$ cat src/rtl/imem_loader.sv
// Boot-time instruction memory loader: receives a length/payload/checksum frame
// over valid/ready, writes the payload sequentially and releases the CPU stall on a verified image.
module imem_loader #(
  parameter int DataWidth = 16,
  parameter int AddrBits  = 16,
  parameter int BaseAddr  = 0
) (
  input  logic                 Clk,
  input  logic                 Reset_n,
  input  logic                 Start,
  input  logic                 InValid,
  input  logic [DataWidth-1:0] InData,
  output logic                 InReady,
  output logic                 WriteEn,
  output logic [AddrBits-1:0]  WriteAddr,
  output logic [DataWidth-1:0] WriteData,
  output logic                 Busy,
  output logic                 Done,
  output logic                 Error,
  output logic                 CpuStall,
  output logic [AddrBits-1:0]  WordCount
);

  typedef enum logic [2:0] {
    S_IDLE,
    S_HEADER,
    S_LOAD,
    S_CHECK,
    S_DONE,
    S_ERROR
  } state_t;

  // Fit check needs one bit more than either operand so 2^AddrBits is representable.
  localparam int CW = ((DataWidth > AddrBits) ? DataWidth : AddrBits) + 1;
  localparam logic [CW-1:0]       FIT_MAX = (CW'(1) << AddrBits) - CW'(BaseAddr);
  localparam logic [AddrBits-1:0] BASE    = AddrBits'(BaseAddr);

  state_t               state, state_nxt;
  logic [DataWidth-1:0] remaining;
  logic [DataWidth-1:0] sum;
  logic [AddrBits-1:0]  ptr;
  logic                 xfer;
  logic                 start_ok;
  logic                 fits;

  assign xfer     = InValid && InReady;
  assign fits     = CW'(InData) <= FIT_MAX;
  assign start_ok = Start && ((state == S_IDLE) || (state == S_DONE) || (state == S_ERROR));

  always_comb begin
    InReady  = 1'b0;
    Busy     = 1'b0;
    Done     = 1'b0;
    Error    = 1'b0;
    CpuStall = 1'b1;
    case (state)
      S_HEADER, S_LOAD, S_CHECK: begin
        InReady = 1'b1;
        Busy    = 1'b1;
      end
      S_DONE: begin
        Done     = 1'b1;
        CpuStall = 1'b0;
      end
      S_ERROR: Error = 1'b1;
      default: ;
    endcase
  end

  always_comb begin
    state_nxt = state;
    case (state)
      S_IDLE, S_DONE, S_ERROR: if (Start) state_nxt = S_HEADER;
      S_HEADER: begin
        if (xfer) begin
          if (InData == '0)  state_nxt = S_CHECK;
          else if (!fits)    state_nxt = S_ERROR;
          else               state_nxt = S_LOAD;
        end
      end
      S_LOAD:  if (xfer && (remaining == DataWidth'(1))) state_nxt = S_CHECK;
      S_CHECK: if (xfer) state_nxt = (InData == sum) ? S_DONE : S_ERROR;
      default: state_nxt = S_IDLE;
    endcase
  end

  // Control and externally visible registers
  always_ff @(posedge Clk) begin
    if (!Reset_n) begin
      state     <= S_IDLE;
      WriteEn   <= 1'b0;
      WriteAddr <= BASE;
      WriteData <= '0;
      WordCount <= '0;
    end else begin
      state   <= state_nxt;
      WriteEn <= 1'b0;
      if (start_ok) WordCount <= '0;
      if ((state == S_LOAD) && xfer) begin
        WriteEn   <= 1'b1;
        WriteAddr <= ptr;
        WriteData <= InData;
        WordCount <= WordCount + AddrBits'(1);
      end
    end
  end

  // Datapath: pointer, countdown and running checksum
  always_ff @(posedge Clk) begin
    if (start_ok) sum <= '0;
    if ((state == S_HEADER) && xfer) begin
      remaining <= InData;
      ptr       <= BASE;
    end
    if ((state == S_LOAD) && xfer) begin
      sum       <= sum + InData;
      ptr       <= ptr + AddrBits'(1);
      remaining <= remaining - DataWidth'(1);
    end
  end

endmodule

$ cat config.mk
export PLATFORM = ihp-sg13g2
export DESIGN_NAME = imem_loader
export DESIGN_NICKNAME = d
export VERILOG_FILES = /design/src/rtl/imem_loader.sv
export SDC_FILE = /design/constraint.sdc
export NUM_CORES = 1
export LEC_CHECK = 0
export ABC_AREA = 0
export ABC_CLOCK_PERIOD_IN_PS = 1990
export BUFFER_PORTS_ARGS = -buffer_cell sg13g2_buf_2
export CAP_MARGIN = 30
export CORE_ASPECT_RATIO = 1.5
export CORE_UTILIZATION = 35
export DETAILED_ROUTE_END_ITERATION = 8
export GPL_ROUTABILITY_DRIVEN = 0
export GPL_TIMING_DRIVEN = 0
export SETUP_SLACK_MARGIN = 0.02
export SLEW_MARGIN = 0
export SYNTH_ARGS = -nofsm -noshare
export SYNTH_HDL_FRONTEND = slang
export SYNTH_SLANG_ARGS = --single-unit
$ cat constraint.sdc
create_clock -name Clk -period 1.99 [get_ports Clk]
set_clock_uncertainty 0.15 [all_clocks]
set_input_delay 0.2985 -clock Clk [delete_from_list [all_inputs] [get_ports Clk]]
set_output_delay 0.2985 -clock Clk [all_outputs]
set_load 0.02 [all_outputs]
Word level (Yosys, flattened, before mapping)
Cells that the tools add are included.

operators by class
  $add $sub $neg = 4
  eq/ne operators = 11
  multiplexer cells = 19
  reductions and logical operators = 14

operators with widths
  cell                                                   number
  two-way mux 16 bit                                     7
  adder 16 x 1 -> 16 bit (second input constant)         2
  adder 16 bit                                           1
  equality test 16 x 1 -> 1 bit (second input constant)  1
  equality test 16 bit                                   1
  logical NOT 16 bit                                     1
  subtractor 16 x 1 -> 16 bit (second input constant)    1
  two-way mux 3 bit                                      4
  case mux 3 bit (4 select lines)                        1
  != test 2 bit (second input constant)                  4
  two-way mux 1 bit                                      7
  equality test 3 x 2 -> 1 bit (second input constant)   2
  equality test 3 bit (second input constant)            2
  OR reduction 3 bit                                     2
  logical AND 1 bit                                      5
  AND reduction 4 bit                                    1
  nonzero test 2 bit                                     2
  equality test 3 x 1 -> 1 bit (second input constant)   1
  logical NOT 3 bit                                      1
  logical OR 1 bit                                       2

storage, ports and cells
  register bits after elaboration = 100
  bits of input ports = 20
  logic and storage cells = 56

Longest topological paths before layout
Gate-level depths: netlist of the first run.

  word-level depth = 7
  mapped depth = 12
  depth with buffers taken out = 10

Least setup slack after synthesis of the first run
Ideal clock, no wire load.

  kind = input to register
  start = input port InData[1]
  end = register sum[15]
  setup time = 122 ps
  arrival time = 1,636 ps
  required time = 1,718 ps
  path slack = 82 ps
  cell stages on the path = 12
  cells stage by stage = buf_8 > a22oi_1 > or2_2 > a221oi_1 > buf_4 > a221oi_1 > or3_1 > nand4_1 > a22oi_1 > nor4_1 > mux2_1 > nand4_1

between the ends
  word-level cells in the longest chain between the ends = 2

RTL lines
  item                    RTL line  RTL
  start: declaration      12        input logic [DataWidth-1:0] InData,
  adder 16 bit            116       sum <= sum + InData;
  two-way mux 16 bit      115       if ((state == S_LOAD) && xfer) begin
  end signal: assignment  116
  end: declaration        40        logic [DataWidth-1:0] sum;

No other way between the ends.
A chain may end at the register's enable or synchronous reset.

Worst setup path in the final report of the first run
  start = register sum[1]
  end = register sum[15]

between the ends
  word-level cells in the longest chain between the ends = 2

RTL lines
  item                RTL line
  adder 16 bit        116
  two-way mux 16 bit  115

No other way between the ends.

==> results of run 1 <==
==> per-stage QoR <==
stage               power, uW   util  setup TNS [ps]
finish                   6010  0.444            -151
global route             6250  0.444            -870
CTS                      6000  0.438               0
detailed placement       4080  0.406           -7570
global placement         4030  0.397            -404
floorplan                3810      -               0
==> layer usage <==
metal / share of wire / wire length [um]
Metal2: 0.54 / 14000
Metal3: 0.40 / 10300
Metal4: 0.057 / 1460
Metal5: 0.00062 / 16
==> layout make-up <==
| class | instances | area [um2] |
|---|---|---|
| clock buffer | 17 | 749 |
| sequential | 100 | 4910 |
| fill | 1899 | 16800 |
| timing repair buffer | 120 | 1040 |
| buffer | 65 | 599 |
| inverter | 28 | 154 |
| clock inverter | 12 | 65.3 |
| tie | 100 | 726 |
| multi-input combinational | 545 | 5210 |
==> tightest hold or removal path, stage by stage <==
cell and delay (ps):
sg13g2_buf_1 70, sg13g2_nand2_1 40, sg13g2_a21oi_1 50
==> cell usage in the layout (no fill, tap or decap), drive strengths merged <==
cell type	count
a21o	10
or2	13
xor2	23
nand4	9
inv	40
or3	6
buf	202
a21oi	73
nor2b	13
nor3	13
nor4	13
nand3b	13
a22oi	22
a221oi	9
nand2	132
nor2	57
mux2	3
tiehi	100
nand2b	5
dfrbpq	100
and3	11
and2	17
nand3	22
o21ai	66
xnor2	11
and4	3
or4	1
==> sequential cells by signal, summed over array words and instances (netlist names) <==
signal     count
WordCount     16
state          3
remaining     16
sum           16
WriteAddr     16
WriteData     16
ptr           16
WriteEn        1
==> how the worst min path moves through the flow <==
stage / from / end / slack [ps] / depth (start not counted)
finish: InData[14] / WriteData[14] / 40 / 3
global route: InData[1] / WriteData[1] / 8 / 3
CTS: InData[14] / WriteData[14] / 20 / 3
detailed placement: remaining[9] / remaining[9] / 140 / 2
global placement: remaining[3] / remaining[3] / 130 / 2
floorplan: remaining[9] / remaining[9] / 120 / 2
==> cell families (layout without fill, tap and decap cells) <==
kind of cell,Yosys count,in the layout,share of synthesized area
compound gates,180,180,0.163
xor+xnor,34,34,0.0457
buf+inv,96,242,0.0713
flops,100,100,0.454
mux,3,3,0.00504
other cells,1,100,0.000673
simple gates,328,328,0.260
==> power by group through the flow <==
stage | combinational [uW] | sequential [uW] | clock, uW
finish | 932 | 3200 | 1870
detailed placement | 857 | 3220 | 0
floorplan | 618 | 3190 | 0
CTS | 888 | 3200 | 1910
global placement | 813 | 3220 | 0
global route | 1040 | 3230 | 1990
==> timing repair <==
item                       in CTS  in global routing
pin swaps                       9                 32
gates resized for setup        11                 40
setup buffers                  18                 13
setup endpoints to repair      57                 59
==> flow_summary.yaml, run 1 <==
clocking:
  number_of_h_tree_levels: 4
  worst_skew_pair.late_latency_ps: 300
  clockRootBuffer: "sg13g2_buf_8"
  numCtsBuffers: 17
  numClockSinks: 100
  cts-root-to-sink-buffers: 2
  tritoncts_clock_tree: "built"
  clk_pin_slew_worst_paths_ps: 30
  postCtsHoldBufs: 0
grt:
  first_global_vias: 5522
  grt_pass1_wl_um: 38700
  global_route.peak_usage_layer: "Metal2"
  groute.layer.metal2.usage: 0.209
  antenna_found_initial: 0
  globalRouteOverflowTotal: 0
  grt_start_max_net_pins: 17
  track_usage: 0.0779
  gr_layer_usage_metal3: 0.109
  grt_util_metal4: 0.00378
power_and_ir_drop:
  p_per_area_nw_per_um2: 447
  net-switching-power_uw: 1350
  vdd_ir_drop_max_v: 0.0117
  power.leakage_uw: 1.11
  sequentialPowerShare: 0.533
  internal_power_uw: 4660
  combinational_power_share: 0.155
  clock_power_share: 0.312
  switching_share: 0.224
floorplan:
  n_tap_cell: 0
  die_area_um2: 44600
  start_util: 0.356
  vertical_die_dimension_um: 250
  rows: 56
  floorplan.die.width_um: 178
  core-area_um2: 30300
  i_o_pin_cnt: 74
critical_path:
  family_with_the_most_delay_on_the_worst_path: "simple AND/OR/NAND/NOR gates"
  slowest_delay_ps: 200
  setup.worst_path.start_class: "flip-flop"
  startpoint_of_the_most_critical_register_to_register_path: "sum[1]"
  cp-endpoint: "sum[15]"
  reg2reg_depth: 12
  setup_crit_start: "sum[1]"
  cp.buffers_inverters: 2
  r2r-end: "sum[15]"
  endpoint_kind: "flip-flop"
  worstSetupPathType: "reg2reg"
  worst_ep_required_time_ps: 2010
  reg_to_reg_slack_setup_ps: -70
  worst-endpoint-arrival_ps: 2080
  timing.critical_path.depth: 12
  critical_path.max_fanout: 5
  slowest_stage: "sg13g2_dfrbpq_2"
  crit_path_cell_trace: "a22oi_1, or2_2, a221oi_1, buf_4, a221oi_1, buf_2, or3_1, nand4_1, a22oi_1, nor4_2, mux2_1, nand4_1"
placement:
  place.detailed.instances: 935
  io_buffer_count: 57
  dpl.hpwl_um: 19800
  detailedPlace.worstSlack_ps: -278
  placement_cell_area_um2: 12300
layout:
  number_of_nets_in_the_final_layout: 997
  antenna_cells_inserted: 0
  area_delta_synth_final_pct: 24.7
  fin_cells: 987
  final_cell_area_um2: 13500
  post_route_cells_drive_above_1_share: 0.142
synthesis:
  yosys.area.top_type_share: 0.454
  yosysTopAreaCell: "sg13g2_dfrbpq_1"
  number_of_warning_messages_in_the_yosys_log: 1
  synthesis.area_um2: 10800
  synth.top_cells.by_count: "sg13g2_nand2_1 (131), sg13g2_dfrbpq_1 (100), sg13g2_a21oi_1 (73)"
  synth_sequential_area_ratio: 0.454
  yosys_register_bits: 100
  synth_cells: 742
  synthFlopType: "sg13g2_dfrbpq_1"
  synthTopCellsByArea: "sg13g2_dfrbpq_1 (45%), sg13g2_nand2_1 (8.8%), sg13g2_a21oi_1 (6.1%), sg13g2_o21ai_1 (5.5%), sg13g2_nor2_1 (3.8%)"
  syn_avg_cell_area_um2: 14.5
  yosys.cell_count.top_type: "sg13g2_nand2_1"
  synth_cell_types: 33
sta:
  slew_headroom: 0.853
  final_count_of_hold_timing_violations: 0
  timing.final.ws_setup_ps: -66.3
  worst-slew-pin-transition_ps: 369
  achievable_clock_frequency_ghz: 0.486
  setup_viol: 5
  max_slew_vio_count: 0
  timing.final.crit_share: 1.03
  unrepaired_setup_endpoints_after_global_routing: "yes"
  fin_crit_ps: 2060
  fanout_violations: 1
  worst_hold_slack_ps: 39.0
flow_run:
  cap_violations: 0
drt:
  routed-via-count: 5728
  ant_nets: 0
  avgViaCountPerCell: 5.80
  total_drc_errors_in_the_routed_layout: 0
  drt_iter0_markers: 363
  drt_wl_total_um: 25800
  first_pass_iters: 5
  detail_route.wl_per_cell_um: 26.1
status:
  run_status: "complete, but fails checks"
  violations_in_the_final_reports: "fanout limit, setup timing"
worst_hold_path:
  hold_path_class: "in2reg"
Power figures use the tool's default switching activity.
==> inputs of run 2 (changes only) <==
Settings changed: ABC_AREA 0 to default, CAP_MARGIN 30 to 20, CORE_MARGIN from default to 24.
==> flow_summary.yaml, run 2 (synthesized netlist as in run 1, its figures left out) <==
drt:
  drt_iter0_markers: 371
  ant_nets: 0
  drt_wl_total_um: 26200
  total_drc_errors_in_the_routed_layout: 0
  detail_route.wl_per_cell_um: 26.5
  first_pass_iters: 4
  avgViaCountPerCell: 5.76
  routed-via-count: 5708
sta:
  worst-slew-pin-transition_ps: 358
  slew_headroom: 0.857
  setup_viol: 2
  timing.final.crit_share: 1.01
  fanout_violations: 1
  fin_crit_ps: 2010
  timing.final.ws_setup_ps: -23.3
  final_count_of_hold_timing_violations: 0
  unrepaired_setup_endpoints_after_global_routing: "yes"
  max_slew_vio_count: 0
  achievable_clock_frequency_ghz: 0.497
floorplan:
  die_area_um2: 50300
  core-area_um2: 30300
  i_o_pin_cnt: 74
  rows: 56
  start_util: 0.356
  vertical_die_dimension_um: 263
  n_tap_cell: 0
  floorplan.die.width_um: 191
status:
  run_status: "complete, but fails checks"
  violations_in_the_final_reports: "fanout limit, setup timing"
critical_path:
  worst-endpoint-arrival_ps: 2030
  worst_ep_required_time_ps: 2000
  crit_path_cell_trace: "buf_4, buf_1, and2_1, nor4_1, a221oi_1, buf_4, a221oi_1, buf_1, nor3_2, or4_1, nand2_2, xnor2_1, o21ai_1, nor2b_1"
  family_with_the_most_delay_on_the_worst_path: "simple AND/OR/NAND/NOR gates"
  critical_path.max_fanout: 8
  startpoint_of_the_most_critical_register_to_register_path: "sum[3]"
  cp.buffers_inverters: 4
  slowest_stage: "sg13g2_or4_1"
  endpoint_kind: "flip-flop"
  setup_crit_start: "InData[3]"
  worstSetupPathType: "in2reg"
  slowest_delay_ps: 240
  setup.worst_path.start_class: "input pin"
power_and_ir_drop:
  switching_share: 0.223
  clock_power_share: 0.311
  net-switching-power_uw: 1340
  sequentialPowerShare: 0.533
  vdd_ir_drop_max_v: 0.0102
  power.leakage_uw: 1.10
  combinational_power_share: 0.156
  p_per_area_nw_per_um2: 445
  power_uw: 6010
  internal_power_uw: 4670
clocking:
  cts-root-to-sink-buffers: 2
  numCtsBuffers: 17
  tritoncts_clock_tree: "built"
  clk_pin_slew_worst_paths_ps: 30
  number_of_h_tree_levels: 4
  worst_skew_pair.late_latency_ps: 310
  clockRootBuffer: "sg13g2_buf_8"
  numClockSinks: 100
grt:
  globalRouteOverflowTotal: 0
  track_usage: 0.0716
  grt_start_max_net_pins: 17
  antenna_found_initial: 0
  grt_pass1_wl_um: 40300
  first_global_vias: 5674
flow_run:
  cap_violations: 0
placement:
  io_buffer_count: 57
  dpl.hpwl_um: 20400
  detailedPlace.worstSlack_ps: -291
worst_hold_path:
  hold_path_class: "in2reg"
  timing.hold.worst.start: "InData[1]"
layout:
  mostFrequentLayoutCells: "sg13g2_nand2_1 (129), sg13g2_tiehi (100), sg13g2_buf_1 (97)"
  filler_cell_count: 1904
  area_delta_synth_final_pct: 25.2
  antenna_cells_inserted: 0
  number_of_nets_in_the_final_layout: 1001
  layout.cells.most_common: "sg13g2_nand2_1"
  post_route_cells_drive_above_1_share: 0.138
-- run 2: stage by stage --
stage,hold WS (ps),TNS [ps],cells,instance area [um2],utilization
2_1_floorplan,117,0,841,11500,-
6_report,32.6,-37.6,991,13500,0.446
3_3_place_gp,133,-465,898,12000,0.397
4_1_cts,12.5,0,981,13300,0.439
5_1_grt,9.28,-719,991,13500,0.446
3_5_place_dp,134,-6980,935,12300,0.406
-- run 2: cell type report --
class,count,area [um2],area share
tie cells,100,726,0.0537
plain buffers,64,595,0.0441
clock inverters,12,65.3,0.00483
clock buffers,17,749,0.0555
flip-flops and latches,100,4910,0.363
multi-input cells,545,5210,0.385
repair buffers,125,1100,0.0817
inverters,28,154,0.0114
-- run 2: repair_timing --
action                                 4_1_cts  5_1_grt
setup endpoints to repair                   49       70
endpoints found under the hold margin        0        1
hold buffers                                 0        1
pin swaps                                   18       27
setup buffers                               17       15
resized for setup                           15       35
-- run 2: power by group through the flow --
stage | combinational [uW] | clock, uW | sequential, uW
floorplan | 618 | 0 | 3190
global placement | 813 | 0 | 3220
detailed placement | 859 | 0 | 3220
CTS | 889 | 1910 | 3200
global route | 1050 | 1990 | 3220
finish | 936 | 1870 | 3210
-- run 2: path summary, 6_finish.rpt --
kind             endpoint  slack, ps  cells past startpoint
max               sum[12]        -20                     14
min          WriteData[1]         30                      3
max reg2reg       sum[12]        -20                     13
min reg2reg  WriteAddr[8]        140                      2
-- run 2: worst min-delay path: cells and delay by family --
kind | cells | cell delay (ps)
compound gates | 1 | 50
simple gates | 1 | 30
buf+inv | 1 | 70
-- run 2: layer usage --
layer	global-route usage	vias to the layer above	routed length [um]
Metal2	0.193	2575	14700
Metal5	0	-	0
Metal3	0.102	151	10600
Metal1	-	2982	-
Metal4	0.00159	0	953
==> inputs of run 3 (changes only) <==
Settings changed: ABC_CLOCK_PERIOD_IN_PS 1990 to 1700.
Clock period 1.99 ns to 1.7 ns, I/O delays scaled along.
==> flow_summary.yaml, run 3 (synthesized netlist as in run 1, its figures left out) <==
drt:
  first_pass_iters: 5
  route.metal3.wl_um: 10900
  avgViaCountPerCell: 5.84
  detail_route.wl_per_cell_um: 26.7
  total_drc_errors_in_the_routed_layout: 0
  ant_nets: 0
  drt_iter0_markers: 452
  wirelength_metal2_um: 15000
  metal4WireLength_um: 1280
  drt_wl_total_um: 27100
  routed-via-count: 5943
grt:
  groute.layer.metal2.usage: 0.192
  grt_util_metal4: 0.00318
  first_global_vias: 5705
  grt_pass1_wl_um: 40300
  antenna_found_initial: 0
  global_route.peak_usage_layer: "Metal2"
  track_usage: 0.0716
  gr_layer_usage_metal3: 0.102
  globalRouteOverflowTotal: 0
  grt_start_max_net_pins: 17
sta:
  slew_headroom: 0.871
  unrepaired_setup_endpoints_after_global_routing: "yes"
  fanout_violations: 1
  final_count_of_hold_timing_violations: 0
  timing.final.crit_share: 1.18
  fin_crit_ps: 2010
  timing.final.ws_setup_ps: -306
  setup_viol: 9
  max_slew_vio_count: 0
  achievable_clock_frequency_ghz: 0.498
  worst-slew-pin-transition_ps: 322
critical_path:
  worstSetupPathType: "reg2reg"
  worst_ep_required_time_ps: 1710
  setup.worst_path.start_class: "flip-flop"
  endpoint_kind: "flip-flop"
  critical_path.max_fanout: 7
  worst-endpoint-arrival_ps: 2020
layout:
  finalCoreUtilization: 0.460
  register_area_um2: 4920
  number_of_nets_in_the_final_layout: 1024
  mostFrequentLayoutCells: "sg13g2_nand2_1 (129), sg13g2_buf_1 (105), sg13g2_tiehi (100)"
  multi_input_area_um2: 5280
  filler_cell_count: 1886
  layout.cells.most_common: "sg13g2_nand2_1"
  post_route_cells_drive_above_1_share: 0.172
  area_delta_synth_final_pct: 29.1
  antenna_cells_inserted: 0
  final_cell_area_um2: 13900
clocking:
  number_of_h_tree_levels: 4
  worst_skew_pair.late_latency_ps: 300
  clockRootBuffer: "sg13g2_buf_8"
  numClockSinks: 100
  clk_pin_slew_worst_paths_ps: 30
  cts-root-to-sink-buffers: 2
  tritoncts_clock_tree: "built"
  numCtsBuffers: 17
floorplan:
  floorplan.die.width_um: 191
  rows: 56
  core-area_um2: 30300
  start_util: 0.356
  vertical_die_dimension_um: 263
  die_area_um2: 50300
  n_tap_cell: 0
  i_o_pin_cnt: 74
status:
  violations_in_the_final_reports: "fanout limit, setup timing"
  run_status: "complete, but fails checks"
flow_run:
  cap_violations: 0
placement:
  detailedPlace.worstSlack_ps: -634
  placement_cell_area_um2: 12300
  dpl.hpwl_um: 20500
  io_buffer_count: 57
power_and_ir_drop:
  power_uw: 7160
  p_per_area_nw_per_um2: 514
  vdd_ir_drop_max_v: 0.00830
  power.leakage_uw: 1.08
worst_hold_path:
  hold_path_class: "in2reg"
## run 3: cell types whose count changed in the layout (fill, tap and decap cells not counted), sizes merged
cell	change
dlygate4sd3	+3
buf	+23
## run 3: timing repair
| action | 4_1_cts | 5_1_grt |
|---|---|---|
| setup buffers | 36 | 22 |
| endpoints found under the setup margin | 99 | 82 |
| pin swaps | 20 | 33 |
| endpoints found under the hold margin | 6 | 0 |
| hold buffers | 4 | 0 |
| gates cloned | 0 | 0 |
| resized for setup | 66 | 27 |
## run 3: cell type report
cell class,count,area share
clock buffer,20,0.0554
sequential,100,0.353
multi-input combinational,545,0.379
buffer,60,0.0440
inverter,28,0.0112
timing repair buffer,152,0.101
clock inverter,12,0.00469
tie,100,0.0521
## run 3: critical path: stages (launching register included)
cell and delay, ps:
sg13g2_dfrbpq_1 170, sg13g2_buf_2 110, sg13g2_a221oi_1 150, sg13g2_a221oi_1 120, sg13g2_buf_4 110, sg13g2_a221oi_1 210
sg13g2_buf_1 130, sg13g2_nor3_1 40, sg13g2_or4_1 250, sg13g2_a22oi_1 130, sg13g2_nor4_2 60, sg13g2_mux2_1 150
sg13g2_nand4_1 100
## run 3: power breakdown
group	switching, uW	internal, uW	total [uW]
Combinational	684	497	1180
Sequential	176	3600	3780
Clock	755	1450	2210
## run 3: worst paths after layout
kind / start / to / depth (start not counted) / slack, ps
hold / removal: InData[8] / remaining[8] / 3 / 30
setup / recovery: sum[2] / sum[15] / 12 / -310
setup reg to reg: sum[2] / sum[15] / 12 / -310
hold reg to reg: WriteAddr[11] / WriteAddr[11] / 2 / 140
## run 3: routing by layer
| layer | vias up | part of all wire |
|---|---|---|
| Metal2 | 2729 | 0.55 |
| Metal3 | 185 | 0.40 |
| Metal1 | 3029 | - |
| Metal4 | 0 | 0.047 |
| Metal5 | - | 0 |
## run 3: through the flow
stage,cells,TNS (ps),hold WS (ps)
after floorplan,841,-357,117
final,1017,-1800,26.7
after global placement,898,-12210,132
after CTS,1003,-1400,7.43
after global routing,1017,-2950,22.7
after detailed placement,935,-30740,140
